===== src/rtl/debug_frame_rx_pkg.sv =====
// debug_frame_rx_pkg
//   Shared constants for the debug frame receiver: default sync word, frame
//   body length, CRC-16/CCITT-FALSE polynomial and seed, byte positions inside
//   the frame body, FSM state encodings, and the one-byte CRC update function.
//   Build option: DEBUG_FRAME_RX_CRC_EN adds the two trailing CRC bytes to the
//   frame body.
package debug_frame_rx_pkg;

  localparam logic [15:0] SYNC_WORD_DEFAULT = 16'h5AA5;

`ifdef DEBUG_FRAME_RX_CRC_EN
  localparam int BODY_LEN = 9;
`else
  localparam int BODY_LEN = 7;
`endif
  localparam int IDX_W = $clog2(BODY_LEN);

  localparam logic [15:0] CRC_POLY = 16'h1021;
  localparam logic [15:0] CRC_INIT = 16'hFFFF;

  localparam int IDX_CMD     = 0;
  localparam int IDX_ADDR_HI = 1;
  localparam int IDX_ADDR_LO = 2;
  localparam int IDX_DATA_3  = 3;
  localparam int IDX_DATA_2  = 4;
  localparam int IDX_DATA_1  = 5;
  localparam int IDX_DATA_0  = 6;
  localparam int IDX_CRC_HI  = 7;
  localparam int IDX_CRC_LO  = 8;

  localparam logic [1:0] ST_HUNT0 = 2'd0;
  localparam logic [1:0] ST_HUNT1 = 2'd1;
  localparam logic [1:0] ST_BODY  = 2'd2;
  localparam logic [1:0] ST_CHECK = 2'd3;

  // One byte of CRC-16/CCITT-FALSE, MSB first, no reflection.
  function automatic logic [15:0] crc16_next(input logic [15:0] crc_in,
                                             input logic [7:0]  byte_in);
    logic [15:0] c;
    c = crc_in ^ {byte_in, 8'h00};
    for (int i = 0; i < 8; i++) begin
      c = c[15] ? ((c << 1) ^ CRC_POLY) : (c << 1);
    end
    return c;
  endfunction

endpackage


===== src/rtl/debug_crc16_ccitt.sv =====
// debug_crc16_ccitt
//   Combinational next-CRC for CRC-16/CCITT-FALSE, one byte per evaluation.
//   Ports:
//     crc_in  [15:0]  running CRC before this byte
//     byte_in [7:0]   byte to fold in
//     crc_out [15:0]  running CRC after this byte
module debug_crc16_ccitt
  import debug_frame_rx_pkg::*;
(
  input  logic [15:0] crc_in,
  input  logic [7:0]  byte_in,
  output logic [15:0] crc_out
);

  assign crc_out = crc16_next(crc_in, byte_in);

endmodule


===== src/rtl/debug_frame_rx.sv =====
// debug_frame_rx
//   Byte-stream frame receiver between the debug UART and the debug
//   coprocessor command decoder. Hunts for the 2-byte sync word, collects
//   CMD, ADDR[15:0], DATA[31:0] (optionally a CRC16), and presents the frame
//   on a valid/ready handshake.
//   Build option: DEBUG_FRAME_RX_CRC_EN enables the trailing CRC16 and the
//   crc_error pulse; without it every complete frame is accepted and
//   crc_error is held at 0.
//   Ports:
//     clk, reset_n          clock, synchronous active-low reset
//     rx_valid, rx_data     one-cycle strobe with the received byte
//     frame_valid/ready     output handshake for frame_cmd/addr/data
//     crc_error             pulse: frame dropped on CRC mismatch
//     timeout_error         pulse: partial frame abandoned (inter-byte gap)
//     overrun_error         pulse: new frame dropped, previous still held
//
//   state    | meaning
//   ---------+-----------------------------------------------------------
//   HUNT0    | waiting for the sync high byte
//   HUNT1    | sync high seen, waiting for the sync low byte
//   BODY     | collecting body bytes by index
//   CHECK    | one cycle: verify CRC, load outputs or flag an error
module debug_frame_rx
  import debug_frame_rx_pkg::*;
#(
  parameter logic [15:0] SYNC_WORD      = SYNC_WORD_DEFAULT,
  parameter int          TIMEOUT_CYCLES = 200000,
  parameter int          TIMEOUT_WIDTH  = 18
) (
  input  logic        clk,
  input  logic        reset_n,
  input  logic        rx_valid,
  input  logic [7:0]  rx_data,
  output logic        frame_valid,
  input  logic        frame_ready,
  output logic [7:0]  frame_cmd,
  output logic [15:0] frame_addr,
  output logic [31:0] frame_data,
  output logic        crc_error,
  output logic        timeout_error,
  output logic        overrun_error
);

  localparam logic [7:0] SYNC_HI = SYNC_WORD[15:8];
  localparam logic [7:0] SYNC_LO = SYNC_WORD[7:0];

  logic [1:0]               state_q, state_d;
  logic [IDX_W-1:0]         idx_q, idx_d;
  logic [7:0]               body_q [BODY_LEN];
  logic [7:0]               body_d [BODY_LEN];
  logic [TIMEOUT_WIDTH-1:0] cnt_q, cnt_d;
  logic                     frame_valid_q, frame_valid_d;
  logic [7:0]               cmd_q, cmd_d;
  logic [15:0]              addr_q, addr_d;
  logic [31:0]              data_q, data_d;
  logic                     to_err_q, to_err_d;
  logic                     ovr_err_q, ovr_err_d;
  logic                     counting;
  logic                     crc_ok;

`ifdef DEBUG_FRAME_RX_CRC_EN
  logic [15:0] crc_q, crc_d, crc_next;
  logic        crc_err_q, crc_err_d;

  debug_crc16_ccitt u_crc (
    .crc_in  (crc_q),
    .byte_in (rx_data),
    .crc_out (crc_next)
  );

  // CRC bytes are excluded from the running CRC, so crc_q is the final value.
  assign crc_ok    = (crc_q == {body_q[IDX_CRC_HI], body_q[IDX_CRC_LO]});
  assign crc_error = crc_err_q;
`else
  assign crc_ok    = 1'b1;
  assign crc_error = 1'b0;
`endif

  assign counting = (state_q == ST_HUNT1) || (state_q == ST_BODY);

  always_comb begin
    state_d       = state_q;
    idx_d         = idx_q;
    body_d        = body_q;
    cnt_d         = '0;
    frame_valid_d = frame_valid_q;
    cmd_d         = cmd_q;
    addr_d        = addr_q;
    data_d        = data_q;
    to_err_d      = 1'b0;
    ovr_err_d     = 1'b0;
`ifdef DEBUG_FRAME_RX_CRC_EN
    crc_d         = crc_q;
    crc_err_d     = 1'b0;
`endif

    if (frame_valid_q && frame_ready) frame_valid_d = 1'b0;

    // A byte in the expiry cycle wins: the case below handles it instead.
    if (counting && !rx_valid) begin
      if (cnt_q == TIMEOUT_WIDTH'(TIMEOUT_CYCLES - 1)) begin
        to_err_d = 1'b1;
        state_d  = ST_HUNT0;
      end else begin
        cnt_d = cnt_q + 1'b1;
      end
    end

    case (state_q)
      ST_HUNT0: begin
        if (rx_valid && (rx_data == SYNC_HI)) state_d = ST_HUNT1;
      end
      ST_HUNT1: begin
        if (rx_valid) begin
          if (rx_data == SYNC_LO) begin
            state_d = ST_BODY;
            idx_d   = '0;
`ifdef DEBUG_FRAME_RX_CRC_EN
            crc_d   = CRC_INIT;
`endif
          end else if (rx_data != SYNC_HI) begin
            state_d = ST_HUNT0;
          end
        end
      end
      ST_BODY: begin
        if (rx_valid) begin
          body_d[idx_q] = rx_data;
`ifdef DEBUG_FRAME_RX_CRC_EN
          if (idx_q < IDX_W'(IDX_CRC_HI)) crc_d = crc_next;
`endif
          if (idx_q == IDX_W'(BODY_LEN - 1)) state_d = ST_CHECK;
          else                               idx_d   = idx_q + 1'b1;
        end
      end
      default: begin
        if (!crc_ok) begin
`ifdef DEBUG_FRAME_RX_CRC_EN
          crc_err_d = 1'b1;
`endif
        end else if (frame_valid_q) begin
          ovr_err_d = 1'b1;
        end else begin
          frame_valid_d = 1'b1;
          cmd_d  = body_q[IDX_CMD];
          addr_d = {body_q[IDX_ADDR_HI], body_q[IDX_ADDR_LO]};
          data_d = {body_q[IDX_DATA_3], body_q[IDX_DATA_2],
                    body_q[IDX_DATA_1], body_q[IDX_DATA_0]};
        end
        // CHECK doubles as HUNT0 for a byte arriving right behind the frame.
        state_d = (rx_valid && (rx_data == SYNC_HI)) ? ST_HUNT1 : ST_HUNT0;
      end
    endcase
  end

  always_ff @(posedge clk) begin
    if (!reset_n) begin
      state_q       <= ST_HUNT0;
      idx_q         <= '0;
      for (int i = 0; i < BODY_LEN; i++) body_q[i] <= '0;
      cnt_q         <= '0;
      frame_valid_q <= 1'b0;
      cmd_q         <= '0;
      addr_q        <= '0;
      data_q        <= '0;
      to_err_q      <= 1'b0;
      ovr_err_q     <= 1'b0;
`ifdef DEBUG_FRAME_RX_CRC_EN
      crc_q         <= CRC_INIT;
      crc_err_q     <= 1'b0;
`endif
    end else begin
      state_q       <= state_d;
      idx_q         <= idx_d;
      body_q        <= body_d;
      cnt_q         <= cnt_d;
      frame_valid_q <= frame_valid_d;
      cmd_q         <= cmd_d;
      addr_q        <= addr_d;
      data_q        <= data_d;
      to_err_q      <= to_err_d;
      ovr_err_q     <= ovr_err_d;
`ifdef DEBUG_FRAME_RX_CRC_EN
      crc_q         <= crc_d;
      crc_err_q     <= crc_err_d;
`endif
    end
  end

  assign frame_valid   = frame_valid_q;
  assign frame_cmd     = cmd_q;
  assign frame_addr    = addr_q;
  assign frame_data    = data_q;
  assign timeout_error = to_err_q;
  assign overrun_error = ovr_err_q;

endmodule

===== config.mk =====
export PLATFORM = ihp-sg13g2
export DESIGN_NAME = debug_frame_rx
export DESIGN_NICKNAME = d
export VERILOG_FILES = /design/src/rtl/debug_frame_rx_pkg.sv /design/src/rtl/debug_crc16_ccitt.sv /design/src/rtl/debug_frame_rx.sv
export SDC_FILE = /design/constraint.sdc
export NUM_CORES = 1
export LEC_CHECK = 0
export ABC_AREA = 1
export BUFFER_PORTS_ARGS = -buffer_cell sg13g2_buf_2
export CORE_UTILIZATION = 57
export CTS_CLUSTER_DIAMETER = 200
export DETAILED_ROUTE_END_ITERATION = 16
export PLACE_DENSITY = 0.79
export SYNTH_ARGS = -nofsm -noshare
export SYNTH_HDL_FRONTEND = slang
export SYNTH_SLANG_ARGS = --single-unit

===== constraint.sdc =====
create_clock -name clk -period 1.9 [get_ports clk]
set_clock_uncertainty 0.2 [all_clocks]
set_input_delay 0.095 -clock clk [delete_from_list [all_inputs] [get_ports clk]]
set_output_delay 0.095 -clock clk [all_outputs]
set_load 0.005 [all_outputs]

===== ihp-sg13g2_excerpts/config.mk =====
# Some lines of ihp-sg13g2/config.mk
# The design's config.mk overrides what is set with ?=.
export DONT_USE_CELLS += \
sg13g2_lgcp_1 \
sg13g2_sighold \
sg13g2_slgcp_1 \
sg13g2_dfrbp_2
export MIN_ROUTING_LAYER    ?= Metal2
export MAX_ROUTING_LAYER    ?= Metal5

===== ihp-sg13g2_excerpts/tech.lef =====
# Some lines of ihp-sg13g2/lef/sg13g2_tech.lef
LAYER Metal1
  TYPE ROUTING ;
  DIRECTION HORIZONTAL ;
  PITCH 0.42 ;
  WIDTH 0.16 ;
END Metal1
LAYER Metal2
  TYPE ROUTING ;
  DIRECTION VERTICAL ;
  PITCH 0.48 ;
  WIDTH 0.20 ;
END Metal2
LAYER Metal3
  TYPE ROUTING ;
  DIRECTION HORIZONTAL ;
  PITCH 0.42 ;
  WIDTH 0.20 ;
END Metal3
LAYER Metal4
  TYPE ROUTING ;
  DIRECTION VERTICAL ;
  PITCH 0.48 ;
  WIDTH 0.20 ;
END Metal4
LAYER Metal5
  TYPE ROUTING ;
  DIRECTION HORIZONTAL ;
  PITCH 0.42 ;
  WIDTH 0.20 ;
END Metal5
# Some lines of ihp-sg13g2/lef/sg13g2_stdcell.lef
SITE CoreSite
  CLASS CORE ;
  SIZE 0.48 BY 3.78 ;
END CoreSite

===== ihp-sg13g2_excerpts/setRC.tcl =====
# Some lines of ihp-sg13g2/setRC.tcl
# Resistance in kohm and capacitance in pF, per um of wire. Final timing uses extracted values instead.
set_layer_rc -layer Metal2 -resistance 2.53519E-03 -capacitance 1.69121E-04
set_layer_rc -layer Metal3 -resistance 1.54329E-03 -capacitance 1.82832E-04
set_layer_rc -layer Metal4 -resistance 6.31424E-04 -capacitance 1.66454E-04
set_layer_rc -layer Metal5 -resistance 6.84051E-04 -capacitance 8.57431E-05
set_wire_rc -signal -resistance 2.07259E-03 -capacitance 1.73072E-04
set_wire_rc -clock -resistance 2.48603E-03 -capacitance 1.44812E-04

===== ihp-sg13g2_excerpts/cells.lib =====
/* An excerpt, not the whole library; the values are those that the flow read. Cells: for some kinds
   of gate, the type with the most instances after synthesis (run 1). Some cells of the worst setup
   path after layout (run 1) are included. Delay tables are given for some arcs of that path.
   Everything else is left out. */
/* ihp-sg13g2/lib/sg13g2_stdcell_typ_1p20V_25C.lib */
library (sg13g2_stdcell_typ_1p20V_25C) {
  delay_model : table_lookup;
  capacitive_load_unit (1,pf);
  leakage_power_unit : "1pW";
  time_unit : "1ns";
  voltage_unit : "1V";
  nom_temperature : 25;
  nom_voltage : 1.2;
  operating_conditions (sg13g2_stdcell_typ_1p20V_25C) {
    process : 1;
    temperature : 25;
    voltage : 1.2;
  }
  lu_table_template (TIMING_DELAY_7x7ds1) {
    variable_1 : input_net_transition;
    variable_2 : total_output_net_capacitance;
  }
  cell (sg13g2_a21oi_1) {
    area : 9.072;
    cell_leakage_power : 114.477;
    pin (Y) {
      direction : "output";
      function : "!((A1*A2)+B1)";
      max_capacitance : 0.3;
    }
    pin (A1) {
      direction : "input";
      capacitance : 0.00301392;
      rise_capacitance : 0.00298592;
      fall_capacitance : 0.00304192;
    }
    pin (A2) {
      direction : "input";
      capacitance : 0.00304949;
      rise_capacitance : 0.00309582;
      fall_capacitance : 0.00300316;
    }
    pin (B1) {
      direction : "input";
      capacitance : 0.00287829;
      rise_capacitance : 0.0029488;
      fall_capacitance : 0.00280779;
    }
  }
  cell (sg13g2_buf_1) {
    area : 7.2576;
    cell_leakage_power : 110.317;
    pin (X) {
      direction : "output";
      function : "A";
      max_capacitance : 0.3;
    }
    pin (A) {
      direction : "input";
      capacitance : 0.00226339;
      rise_capacitance : 0.00229273;
      fall_capacitance : 0.00223405;
    }
  }
  cell (sg13g2_buf_2) {
    area : 9.072;
    pin (X) {
      direction : "output";
      function : "A";
      max_capacitance : 0.6;
      timing () {
        related_pin : "A";
        timing_sense : positive_unate;
        timing_type : combinational;
        cell_fall (TIMING_DELAY_7x7ds1) {
          index_1 ("0.0186, 0.0966, 0.174, 0.3294, 0.6408, 1.263, 2.5074");
          index_2 ("0.001, 0.0468, 0.078, 0.1296, 0.216, 0.36, 0.6");
          values ( \
            "0.0610477, 0.122568, 0.157706, 0.215185, 0.311077, 0.470558, 0.736255", \
            "0.0973287, 0.160149, 0.195372, 0.252816, 0.348678, 0.508213, 0.773823", \
            "0.121182, 0.185907, 0.221283, 0.278717, 0.374545, 0.533945, 0.799671", \
            "0.154834, 0.224317, 0.259635, 0.317004, 0.4127, 0.572011, 0.837483", \
            "0.200369, 0.278554, 0.314848, 0.371552, 0.466412, 0.625818, 0.890958", \
            "0.25536, 0.348347, 0.386094, 0.442896, 0.537948, 0.696205, 0.961124", \
            "0.323575, 0.436744, 0.478766, 0.539276, 0.635419, 0.794093, 1.05872" \
          );
        }
      }
    }
    pin (A) {
      direction : "input";
      capacitance : 0.00261926;
      rise_capacitance : 0.002663;
      fall_capacitance : 0.00257552;
    }
  }
  cell (sg13g2_dfrbpq_1) {
    area : 48.9888;
    cell_leakage_power : 510.516;
    pin (Q) {
      direction : "output";
      function : "IQ";
      max_capacitance : 0.3;
    }
    pin (CLK) {
      direction : "input";
      capacitance : 0.00276968;
      rise_capacitance : 0.00296935;
      fall_capacitance : 0.00253673;
    }
    pin (D) {
      direction : "input";
      capacitance : 0.00141962;
      rise_capacitance : 0.00140953;
      fall_capacitance : 0.00142972;
    }
    pin (RESET_B) {
      direction : "input";
      capacitance : 0.00508666;
      rise_capacitance : 0.00509659;
      fall_capacitance : 0.00507838;
    }
    ff (IQ,IQN) {
      clear : "RESET_B'";
      clocked_on : "CLK";
      next_state : "D";
    }
  }
  cell (sg13g2_inv_1) {
    area : 5.4432;
    cell_leakage_power : 63.0032;
    pin (Y) {
      direction : "output";
      function : "!(A)";
      max_capacitance : 0.3;
    }
    pin (A) {
      direction : "input";
      capacitance : 0.00286745;
      rise_capacitance : 0.0029192;
      fall_capacitance : 0.00281571;
    }
  }
  cell (sg13g2_nand2_1) {
    area : 7.2576;
    pin (Y) {
      direction : "output";
      function : "!(A*B)";
      max_capacitance : 0.3;
      timing () {
        related_pin : "B";
        timing_sense : negative_unate;
        timing_type : combinational;
        cell_fall (TIMING_DELAY_7x7ds1) {
          index_1 ("0.0186, 0.0966, 0.174, 0.3294, 0.6408, 1.263, 2.5074");
          index_2 ("0.001, 0.0234, 0.039, 0.0648, 0.108, 0.18, 0.3");
          values ( \
            "0.0350609, 0.128175, 0.191859, 0.297118, 0.473446, 0.766725, 1.25585", \
            "0.0596944, 0.16506, 0.229528, 0.335047, 0.5114, 0.805367, 1.2942", \
            "0.0739712, 0.196359, 0.264002, 0.370969, 0.547623, 0.84148, 1.33094", \
            "0.0923331, 0.247586, 0.323694, 0.43819, 0.618674, 0.913244, 1.40263", \
            "0.116725, 0.327295, 0.421046, 0.55329, 0.750662, 1.05624, 1.54838", \
            "0.151386, 0.445147, 0.56843, 0.735453, 0.970356, 1.31214, 1.83084", \
            "0.202186, 0.606791, 0.781096, 1.00635, 1.30755, 1.72415, 2.31785" \
          );
        }
      }
    }
    pin (A) {
      direction : "input";
      capacitance : 0.00288593;
      rise_capacitance : 0.00292764;
      fall_capacitance : 0.00284422;
    }
    pin (B) {
      direction : "input";
      capacitance : 0.00297812;
      rise_capacitance : 0.00309603;
      fall_capacitance : 0.0028602;
    }
  }
  cell (sg13g2_nor4_1) {
    area : 10.8864;
    pin (Y) {
      direction : "output";
      function : "!(A+B+C+D)";
      max_capacitance : 0.3;
      timing () {
        related_pin : "B";
        timing_sense : negative_unate;
        timing_type : combinational;
        cell_rise (TIMING_DELAY_7x7ds1) {
          index_1 ("0.0186, 0.0966, 0.174, 0.3294, 0.6408, 1.263, 2.5074");
          index_2 ("0.001, 0.0234, 0.039, 0.0648, 0.108, 0.18, 0.3");
          values ( \
            "0.110973, 0.377816, 0.561058, 0.863887, 1.37066, 2.21586, 3.62286", \
            "0.136035, 0.404107, 0.587948, 0.891238, 1.39861, 2.24406, 3.65119", \
            "0.152795, 0.425111, 0.609337, 0.912966, 1.42021, 2.26533, 3.6744", \
            "0.176436, 0.465207, 0.650311, 0.954239, 1.46609, 2.30749, 3.71512", \
            "0.20601, 0.536736, 0.730395, 1.03846, 1.54689, 2.39279, 3.80151", \
            "0.242056, 0.649116, 0.865109, 1.19216, 1.71385, 2.56176, 3.97013", \
            "0.303205, 0.820733, 1.07775, 1.44935, 2.01475, 2.89457, 4.31428" \
          );
        }
      }
    }
    pin (A) {
      direction : "input";
      capacitance : 0.00298675;
      rise_capacitance : 0.0029524;
      fall_capacitance : 0.00302109;
    }
    pin (B) {
      direction : "input";
      capacitance : 0.003003;
      rise_capacitance : 0.00299387;
      fall_capacitance : 0.00301212;
    }
    pin (C) {
      direction : "input";
      capacitance : 0.00297233;
      rise_capacitance : 0.00298617;
      fall_capacitance : 0.00295848;
    }
    pin (D) {
      direction : "input";
      capacitance : 0.00283259;
      rise_capacitance : 0.00292446;
      fall_capacitance : 0.00274073;
    }
  }
  cell (sg13g2_o21ai_1) {
    area : 9.072;
    cell_leakage_power : 126.64;
    pin (Y) {
      direction : "output";
      function : "!((A1+A2)*B1)";
      max_capacitance : 0.3;
    }
    pin (A1) {
      direction : "input";
      capacitance : 0.00337155;
      rise_capacitance : 0.00346418;
      fall_capacitance : 0.00327892;
    }
    pin (A2) {
      direction : "input";
      capacitance : 0.0033406;
      rise_capacitance : 0.00352754;
      fall_capacitance : 0.00315366;
    }
    pin (B1) {
      direction : "input";
      capacitance : 0.00320963;
      rise_capacitance : 0.00329962;
      fall_capacitance : 0.00311964;
    }
  }
}

---- Cells and area after synthesis (run 1), for the excerpt's cell types ----
cells by type
  library cell      number  area (um2)
  inv_1             139     756.6
  dfrbpq_1          138     6760.5
  a21oi_1           120     1088.6
  o21ai_1           114     1034.2
  buf_1             45      326.6
  nand2_1           17      123.4
  nor4_1            4       43.5
  other types (15)  78      704.0
  total             655     10837.4

---- Cell delays on the worst setup path of the routed design (run 1) ----
Loads are pin plus wire capacitance. Wire resistance can move a delay away from a plain table lookup.
start of the path
  path kind ............................... in2reg
  arrival at the input port ............... 0.0950 ns
arcs
  library cell   arc    edge in and out  input wire delay (ns)  input slew (ns)  load capacitance (pF)  arc delay (ns)  arrival at the output (ns)
  dlygate4sd3_1  A->X   fall->fall       0.0001                 0.0001           0.0091                 0.3771          0.4721
  buf_2          A->X   fall->fall       0.0002                 0.0545           0.0117                 0.0922          0.5645
  buf_2          A->X   fall->fall       0.0001                 0.0312           0.0547                 0.1369          0.7016
  nor4_1         B->Y   fall->rise       0.0015                 0.0926           0.0027                 0.1546          0.8577
  dlygate4sd3_1  A->X   rise->rise       0.0000                 0.1100           0.0050                 0.4046          1.2623
  nand4_1        A->Y   rise->fall       0.0000                 0.0414           0.0036                 0.0861          1.3484
  a21oi_1        A1->Y  fall->rise       0.0000                 0.0832           0.0029                 0.0800          1.4284
  dlygate4sd3_1  A->X   rise->rise       0.0000                 0.0611           0.0050                 0.3812          1.8096
  nand2_1        B->Y   rise->fall       0.0001                 0.0416           0.0050                 0.0596          1.8693
  a21oi_1        A1->Y  fall->rise       0.0001                 0.0448           0.0025                 0.0647          1.9341
end of the path
  arrival ................................. 1.9341 ns
  required time ........................... 1.9992 ns
  path slack .............................. 0.0652 ns

==> results.toml, run 1 <==
[synthesis]
synth_simple_gate_area_share_pct = 7.90
ys_warn_count = 1
synth_xor_xnor_area_share_pct = 0
postSynthRegisterBits = 138
syn_area_per_cell_um2 = 16.5
synth.area.mux_share_pct = 0
synth_cell_types = 22
synth_comb_area_leader = "compound AO/OA/AOI/OAI gates"
yosysSeqAreaShare_pct = 62.4
synth-compound-area-share_pct = 19.6
synth_cells = 655
yosys.area.top_type = "dfrbpq_1"
synthesis.area_um2 = 10800
synth_area_leaders = "dfrbpq_1 62%, a21oi_1 10%, o21ai_1 9.5%"
yosys.area.top_type_share_pct = 62.4

[global_routing]
grt.total_usage_pct = 9.05
antenna_found_initial = 0
grt_pass1_wl_um = 32000
grt_max_degree = 17
grt.overflow.total = 0
grt_pass1_vias = 5122

[layout]
final_common_cell = "inv_1"
area_growth_pct = 27.5
multiInputGateArea_um2 = 3000
layout.nets = 959
fin_area_um2 = 13800
final_cells = 955
drive_gt1_share_pct = 14.0
ff_latch_area_um2 = 6760
fillers = 845
antenna_cells = 0
final_cell_mix = "149 x inv_1, 138 x dfrbpq_1, 138 x tiehi, 120 x a21oi_1, 114 x o21ai_1"

[worst_setup_path]
cp-start-kind = "primary input"
critPathKind = "primary input to flop"
cp.arrival_ns = 1.93
required_ns = 2.00
crit_path_end_kind = "flop"
crit_fanout = 8

[floorplan]
die_h_um = 173
ios = 72
core.rowCount = 36
die_x_um = 173
tap_cells = 0
die_area_um2 = 29900
core_area_um2 = 18700
start_util_pct = 58.0

[clock_network]
cts-root-buf = "buf_4"
cts_tree = "built"
insertion_delay_ns = 0.43
htree_num_levels = 5
clk_path_buf_depth = 3
cts_inserted_buffers = 49
clkTransAtPathRegs_ns = 0.04
cts_num_sinks = 138

[drt]
drcViolationCount = 0
drt-wirelength-per-cell_um = 20.8
via_per_inst = 5.34
vias = 5103
dr.first_iter.drc_count = 289
wl_metal3_um = 7630
wl_metal4_um = 909
wirelength_um = 19800
wl_metal2_um = 11300
drtAntennaViolNets = 0
first_pass_iters = 4

[timing]
fin_crit_ns = 1.83
rsz0062_at_grt = "yes"
fin_setup_tns_ns = 0
relSlewSlack_pct = 88.1
drv_slew = 0
hold_viol_final = 0
drv_fanout = 1
setup_slack_ns = 0.0652
min_period_over_period_pct = 96.6
max_clock_freq_mhz = 545
holdWs_ns = 0.0858
setup_violations = 0
worst_pin_slew_ns = 0.299

[hold_path]
hold_path_class = "flop to flop"

[placement]
dp_hpwl_um = 14300
detailedPlace.worstSlack_ns = 0.0169
io_buffers = 70
place.gp.congestion = 0.482
dp_cells = 872
dpl-instance-area_um2 = 12600

[power_and_ir_drop]
vdd_drop_max_uv = 4670
leakage_nw = 379
p_per_area_nw_per_um2 = 445

[outcome]
violations = "fanout limit"
status = "complete, but fails checks"

[run]
maxCapViolations = 0
[metal layers]
metal / track usage, % / part of all wire (%)
Metal2: 25.1 / 57
Metal3: 12.4 / 38
Metal4: 0.256 / 4.6
Metal5: 0 / 0
[power by group]
part	internal (mW)	total, mW	switching [mW]
Clock	1.27	2.09	0.822
Sequential	3.92	3.92	0.0000234
Combinational	0.0397	0.144	0.104
[state kept, by name (all words and copies together) (netlist names)]
register       count
idx_q              3
frame_valid        1
frame_cmd          8
frame_data        32
timeout_error      1
overrun_error      1
body_q            56
state_q            2
cnt_q             18
frame_addr        16
[final timing paths]
check                start            end  slack (ns)  cells after the start
max reg2reg       cnt_q[0]      cnt_q[17]        0.07                     10
max             rx_data[2]     state_q[0]        0.07                     10
min          frame_addr[5]  frame_addr[5]        0.09                      2
min reg2reg  frame_addr[5]  frame_addr[5]        0.09                      2
[through the flow]
step,util [%],total power [mW]
after floorplan,-,4.05
after global placement,67.2,4.08
after detailed placement,67.2,4.08
after CTS,73.5,6.16
after global routing,74.0,6.33
final,74.0,6.15
[final cells by class]
| cell class | instances | area share [%] |
|---|---|---|
| Sequential cell | 138 | 48.9 |
| Multi-Input combinational cell | 331 | 21.7 |
| Timing Repair Buffer | 149 | 10.0 |
| Tie cell | 139 | 7.30 |
| Clock buffer | 49 | 6.20 |
| Inverter | 139 | 5.48 |
| Clock inverter | 10 | 0.394 |
[cells by family after synthesis]
group,after synthesis
compound gates,234
buf+inv,184
flops,138
simple gates,97
other cells,2
[cells in the mapped netlist]
library cell,count
nand4_1,6
and2_1,2
nand3_1,4
nand3b_1,1
inv_1,139
nor4_1,4
nor2b_2,1
nand2b_2,1
tielo,1
nor3_1,18
or4_1,1
nor3_2,4
buf_1,45
nand2_1,17
dfrbpq_1,138
nor2_1,33
nand2b_1,3
a21oi_1,120
o21ai_1,114
nand2_2,1
nor2b_1,1
tiehi,1
[worst max-delay path: stages]
cell           delay, ns
dlygate4sd3_1       0.38
buf_2               0.09
buf_2               0.14
nor4_1              0.15
dlygate4sd3_1       0.40
nand4_1             0.09
a21oi_1             0.08
dlygate4sd3_1       0.38
nand2_1             0.06
a21oi_1             0.06
[what timing repair did]
action,CTS,global route
setup endpoints to repair,0,23
hold endpoints to repair,80,0
setup buffers,0,8
resized for setup,0,7
hold buffers,17,0
Power figures use the tool's default switching activity.
==> run 2, diff against run 1 <==
--- a/config.mk
+++ b/config.mk
@@ -11,6 +11,8 @@
 export CTS_CLUSTER_DIAMETER = 200
 export DETAILED_ROUTE_END_ITERATION = 16
 export PLACE_DENSITY = 0.79
+export REMOVE_ABC_BUFFERS = 1
+export SLEW_MARGIN = 40
 export SYNTH_ARGS = -nofsm -noshare
 export SYNTH_HDL_FRONTEND = slang
 export SYNTH_SLANG_ARGS = --single-unit
==> run 2 against run 1 <==
The run ends with fanout limit, setup timing unresolved. Routed wire length down 1.0%. First-iteration DRC count shrank 22%. Sequential power is essentially flat. Worst setup slack worse by 0.071 ns. Power shrank 0.19%. Sequential cell count stayed put. Sequential share of layout area up 0.36 points. Largest power group unchanged.
==> results.toml, run 2 (synthesis gave the netlist of run 1 again) <==
[worst_setup_path]
crit_path_end_kind = "flop"
cp-start-kind = "flop"
critPathKind = "flop to flop"
cp.arrival_ns = 2.02
required_ns = 2.02
crit_fanout = 4

[global_routing]
busiest_layer = "Metal2"
antenna_found_initial = 0
grt.metal4_usage_pct = 0.0902
grt_pass1_vias = 5053
grt.overflow.total = 0
grt.total_usage_pct = 8.97
grt_use_metal2_pct = 24.6
grtUsagemetal3_pct = 12.7
grt_pass1_wl_um = 31600
grt_max_degree = 17

[drt]
via_per_inst = 5.25
wirelength_um = 19600
drt-wirelength-per-cell_um = 20.6
first_pass_iters = 4
dr.first_iter.drc_count = 225
drtAntennaViolNets = 0
drcViolationCount = 0
vias = 5004

[layout]
final_common_cell = "inv_1"
drive_gt1_share_pct = 14.1
antenna_cells = 0
top_register = "body_q"
fillers = 857
final_cell_mix = "148 x inv_1, 138 x tiehi, 136 x dfrbpq_1, 120 x a21oi_1, 114 x o21ai_1"
fin_area_um2 = 13700
area_growth_pct = 26.7
layout.nets = 957
final_cells = 953
largest_reg_flops = 56

[timing]
drv_slew = 0
fin_crit_ns = 1.91
min_period_over_period_pct = 100
rsz0062_at_grt = "yes"
setup_slack_ns = -0.00576
setup_violations = 1
hold_viol_final = 0
fin_setup_tns_ns = -0.00576
max_clock_freq_mhz = 525
relSlewSlack_pct = 89.3
worst_pin_slew_ns = 0.267
drv_fanout = 1

[placement]
place.gp.congestion = 0.488
dp_hpwl_um = 14200
dp_cells = 874
io_buffers = 70
dpl-instance-area_um2 = 12600
detailedPlace.worstSlack_ns = 0.0904

[clock_network]
clk_path_buf_depth = 3
htree_num_levels = 5
cts_inserted_buffers = 49
insertion_delay_ns = 0.43
cts-root-buf = "buf_4"
cts_tree = "built"
clkTransAtPathRegs_ns = 0.04
cts_num_sinks = 138

[outcome]
violations = "fanout limit, setup timing"
status = "complete, but fails checks"

[floorplan]
die_area_um2 = 29900
tap_cells = 0
core.rowCount = 36
die_h_um = 173
ios = 72
core_area_um2 = 18700
die_x_um = 173
start_util_pct = 58.0

[run]
maxCapViolations = 0

[power_and_ir_drop]
total_power_mw = 6.14
leakage_nw = 382
p_per_area_nw_per_um2 = 448
vdd_drop_max_uv = 4250

[hold_path]
hold_path_class = "primary input to flop"
run 2: changes by cell type in the layout (fill, tap and decap cells not counted), sizes merged:
| cell | before | now |
|---|---|---|
| buf | 182 | 185 |
| dlygate4sd3 | 16 | 11 |
run 2: worst paths after layout:
check                              startpoint            end  slack, ns  cells past startpoint
worst min-delay path                  reset_n  frame_addr[7]       0.04                      4
worst max register to register       cnt_q[0]      cnt_q[17]     -0.006                     10
worst max-delay path                 cnt_q[0]      cnt_q[17]     -0.006                     10
worst min register to register  frame_addr[7]  frame_addr[7]       0.09                      2
run 2: per-stage QoR:
stage | hold WS [ns] | utilization [%]
after floorplan | -0.0179 | -
after global placement | 0.0669 | 67.2
after detailed placement | 0.0761 | 67.2
after CTS | 0.0284 | 73.1
after global routing | 0.0310 | 73.5
final | 0.0407 | 73.5
run 2: worst max-delay path: stages (launching register included):
cell and delay [ns]:
dfrbpq_2 0.20, nand2_2 0.07, nor3_2 0.16, nand4_1 0.24, nor3_2 0.18, nand4_1 0.24, nor3_2 0.20, buf_2 0.12
nand4_1 0.10, nand2_1 0.07, nor2b_2 0.03
run 2: final cells by class:
class | count | area (um2) | area share, %
tie cells | 139 | 1010 | 7.35
repair buffers | 147 | 1300 | 9.48
clock inverters | 10 | 54.4 | 0.397
inverters | 139 | 758 | 5.53
clock buffers | 49 | 856 | 6.24
flip-flops and latches | 138 | 6760 | 49.3
multi-input cells | 331 | 2980 | 21.7
run 2: report_power, final:
part	internal, mW	switching (mW)
Sequential	3.92	0.0000224
Clock	1.27	0.814
Combinational	0.0370	0.103
Total	5.23	0.917
run 2: timing repair:
item,4_1_cts,5_1_grt
resized for setup,0,5
endpoints found under the hold margin,83,0
hold buffers,11,0
setup buffers,0,9
setup endpoints to repair,0,8
run 2: metal layers:
layer | share of wire, % | wire length (um) | vias up
Metal1 | - | - | 2674
Metal2 | 58 | 11400 | 2226
Metal3 | 39 | 7750 | 104
Metal4 | 2.7 | 530 | 0
Metal5 | 0 | 0 | -
==> run 3, diff against run 2 <==
--- a/config.mk
+++ b/config.mk
@@ -10,6 +10,7 @@
 export CORE_UTILIZATION = 57
 export CTS_CLUSTER_DIAMETER = 200
 export DETAILED_ROUTE_END_ITERATION = 16
+export MAX_ROUTING_LAYER = Metal4
 export PLACE_DENSITY = 0.79
 export REMOVE_ABC_BUFFERS = 1
 export SLEW_MARGIN = 40
==> run 3 against run 2 <==
The run still ends with fanout limit, setup timing unresolved. Sequential power barely moved. Cell area unchanged. Routed wire length about the same. Sequential cell count stayed put. Utilization did not move. Clock power about the same. Worst setup slack got worse by 0.015 ns. Register-to-register slack barely moved. Sequential share of layout area did not move. Final cell count stayed put. Critical path depth is the same. Global-route usage is 3.5 points higher.
==> results.toml, run 3 (synthesis gave the netlist of run 1 again) <==
[placement]
dp_cells = 874
io_buffers = 70
detailedPlace.worstSlack_ns = 0.0904
place.gp.congestion = 0.602
dp_hpwl_um = 14200

[timing]
max_clock_freq_mhz = 521
setup_slack_ns = -0.0205
worst_pin_slew_ns = 0.260
fin_setup_tns_ns = -0.0205
drv_slew = 0
min_period_over_period_pct = 101
setup_violations = 1
fin_crit_ns = 1.92
drv_fanout = 1
relSlewSlack_pct = 89.6
hold_viol_final = 0
rsz0062_at_grt = "yes"

[floorplan]
core.rowCount = 36
die_x_um = 173
tap_cells = 0
die_area_um2 = 29900
core_area_um2 = 18700
ios = 72
start_util_pct = 58.0
die_h_um = 173

[global_routing]
grt_pass1_vias = 5081
grt.metal4_usage_pct = 0.0902
grt_use_metal2_pct = 24.5
antenna_found_initial = 0
busiest_layer = "Metal2"
grt.overflow.total = 0
grtUsagemetal3_pct = 12.7
grt.total_usage_pct = 12.5
grt_max_degree = 17
grt_pass1_wl_um = 31700

[worst_setup_path]
reg2reg_depth = 10
r2r-start = "cnt_q[0]"
crit_path_end_kind = "flop"
slowest_stage = "nand4_1"
cp.arrival_ns = 2.04
critPathKind = "flop to flop"
path_cells = "nand2_2 -> nor3_2 -> nand4_1 -> nor3_2 -> nand4_1 -> nor3_2 -> buf_2 -> nand4_1 -> nand2_1 -> nor2b_2"
ff2ff_setup_slack_ns = -0.02
critPathMaxStageDelay_ns = 0.25
rr_endpoint = "cnt_q[17]"
timing.critical_path.buf_inv = 1
path_depth = 10
cp-start-kind = "flop"
crit_family = "simple AND/OR/NAND/NOR gates"
required_ns = 2.01
crit_fanout = 4

[drt]
drt-wirelength-per-cell_um = 20.6
via_per_inst = 5.26
wirelength_um = 19700
drcViolationCount = 0
dr.first_iter.drc_count = 254
first_pass_iters = 4
vias = 5010
drtAntennaViolNets = 0

[clock_network]
cts-root-buf = "buf_4"
htree_num_levels = 5
insertion_delay_ns = 0.43
clkTransAtPathRegs_ns = 0.04
clk_path_buf_depth = 3
cts_inserted_buffers = 49
cts_tree = "built"
cts_num_sinks = 138

[hold_path]
whs_path_depth = 4
holdCritStartpoint = "reset_n"
hold_path_class = "primary input to flop"
hold_end = "frame_addr[7]"

[run]
maxCapViolations = 0

[layout]
largest_reg_flops = 56
final_common_cell = "inv_1"
final_cells = 953
antenna_cells = 0
top_register = "body_q"
ff_latch_area_um2 = 6760
final_util_pct = 73.5
final_cell_mix = "148 x inv_1, 138 x tiehi, 136 x dfrbpq_1, 120 x a21oi_1, 114 x o21ai_1"
layout.nets = 957
multiInputGateArea_um2 = 2980
area_growth_pct = 26.7
drive_gt1_share_pct = 14.1
fillers = 857

[power_and_ir_drop]
total_power_mw = 6.13
p_per_area_nw_per_um2 = 447
vdd_drop_max_uv = 4230
leakage_nw = 382

[outcome]
status = "complete, but fails checks"
violations = "fanout limit, setup timing"
## run 3: cell counts in the layout (fill, tap and decap cells not counted)
No cell type changed its count.
## run 3: worst register-to-register path, stage delays in order, from the launching register on
cell	delay [ns]
dfrbpq_2	0.20
nand2_2	0.07
nor3_2	0.15
nand4_1	0.24
nor3_2	0.18
nand4_1	0.25
nor3_2	0.19
buf_2	0.12
nand4_1	0.10
nand2_1	0.07
nor2b_2	0.03
## run 3: how the worst max path moves through the flow
stage           startpoint            end  slack [ns]
2_1_floorplan  frame_valid  frame_addr[0]       -1.28
3_3_place_gp      cnt_q[0]      cnt_q[17]        0.24
3_5_place_dp      cnt_q[0]      cnt_q[17]        0.09
4_1_cts           cnt_q[0]      cnt_q[17]        0.08
5_1_grt           cnt_q[0]      cnt_q[17]       -0.13
6_report          cnt_q[0]      cnt_q[17]       -0.02
## run 3: power by group
group          switching (mW)  total (mW)  internal [mW]
clock                   0.803        2.07           1.26
sequential          0.0000214        3.92           3.92
combinational           0.103       0.140         0.0370
## run 3: what timing repair did
action                     in CTS  in global routing
hold buffers                   11                  0
hold endpoints to repair       83                  0
setup endpoints to repair       0                  8
setup buffers                   0                  9
gates resized for setup         0                  5
## run 3: stage by stage
stage	hold slack [ns]	cell area [um2]
global placement	0.0669	12600
global route	0.0306	13700
finish	0.0457	13700
detailed placement	0.0761	12600
CTS	0.0284	13600
floorplan	-0.0179	11500
## run 3: final cells by class
class,instances,share of cell area [%]
sequential,138,49.3
clock buffer,49,6.24
tie,139,7.35
multi-input combinational,331,21.7
clock inverter,10,0.397
timing repair buffer,147,9.48
inverter,139,5.53
## run 3: layer usage
metal   share of wire [%]  wire length (um)
Metal2                 57             11200
Metal4                3.5               682
Metal3                 39              7730
Metal5                  0                 0
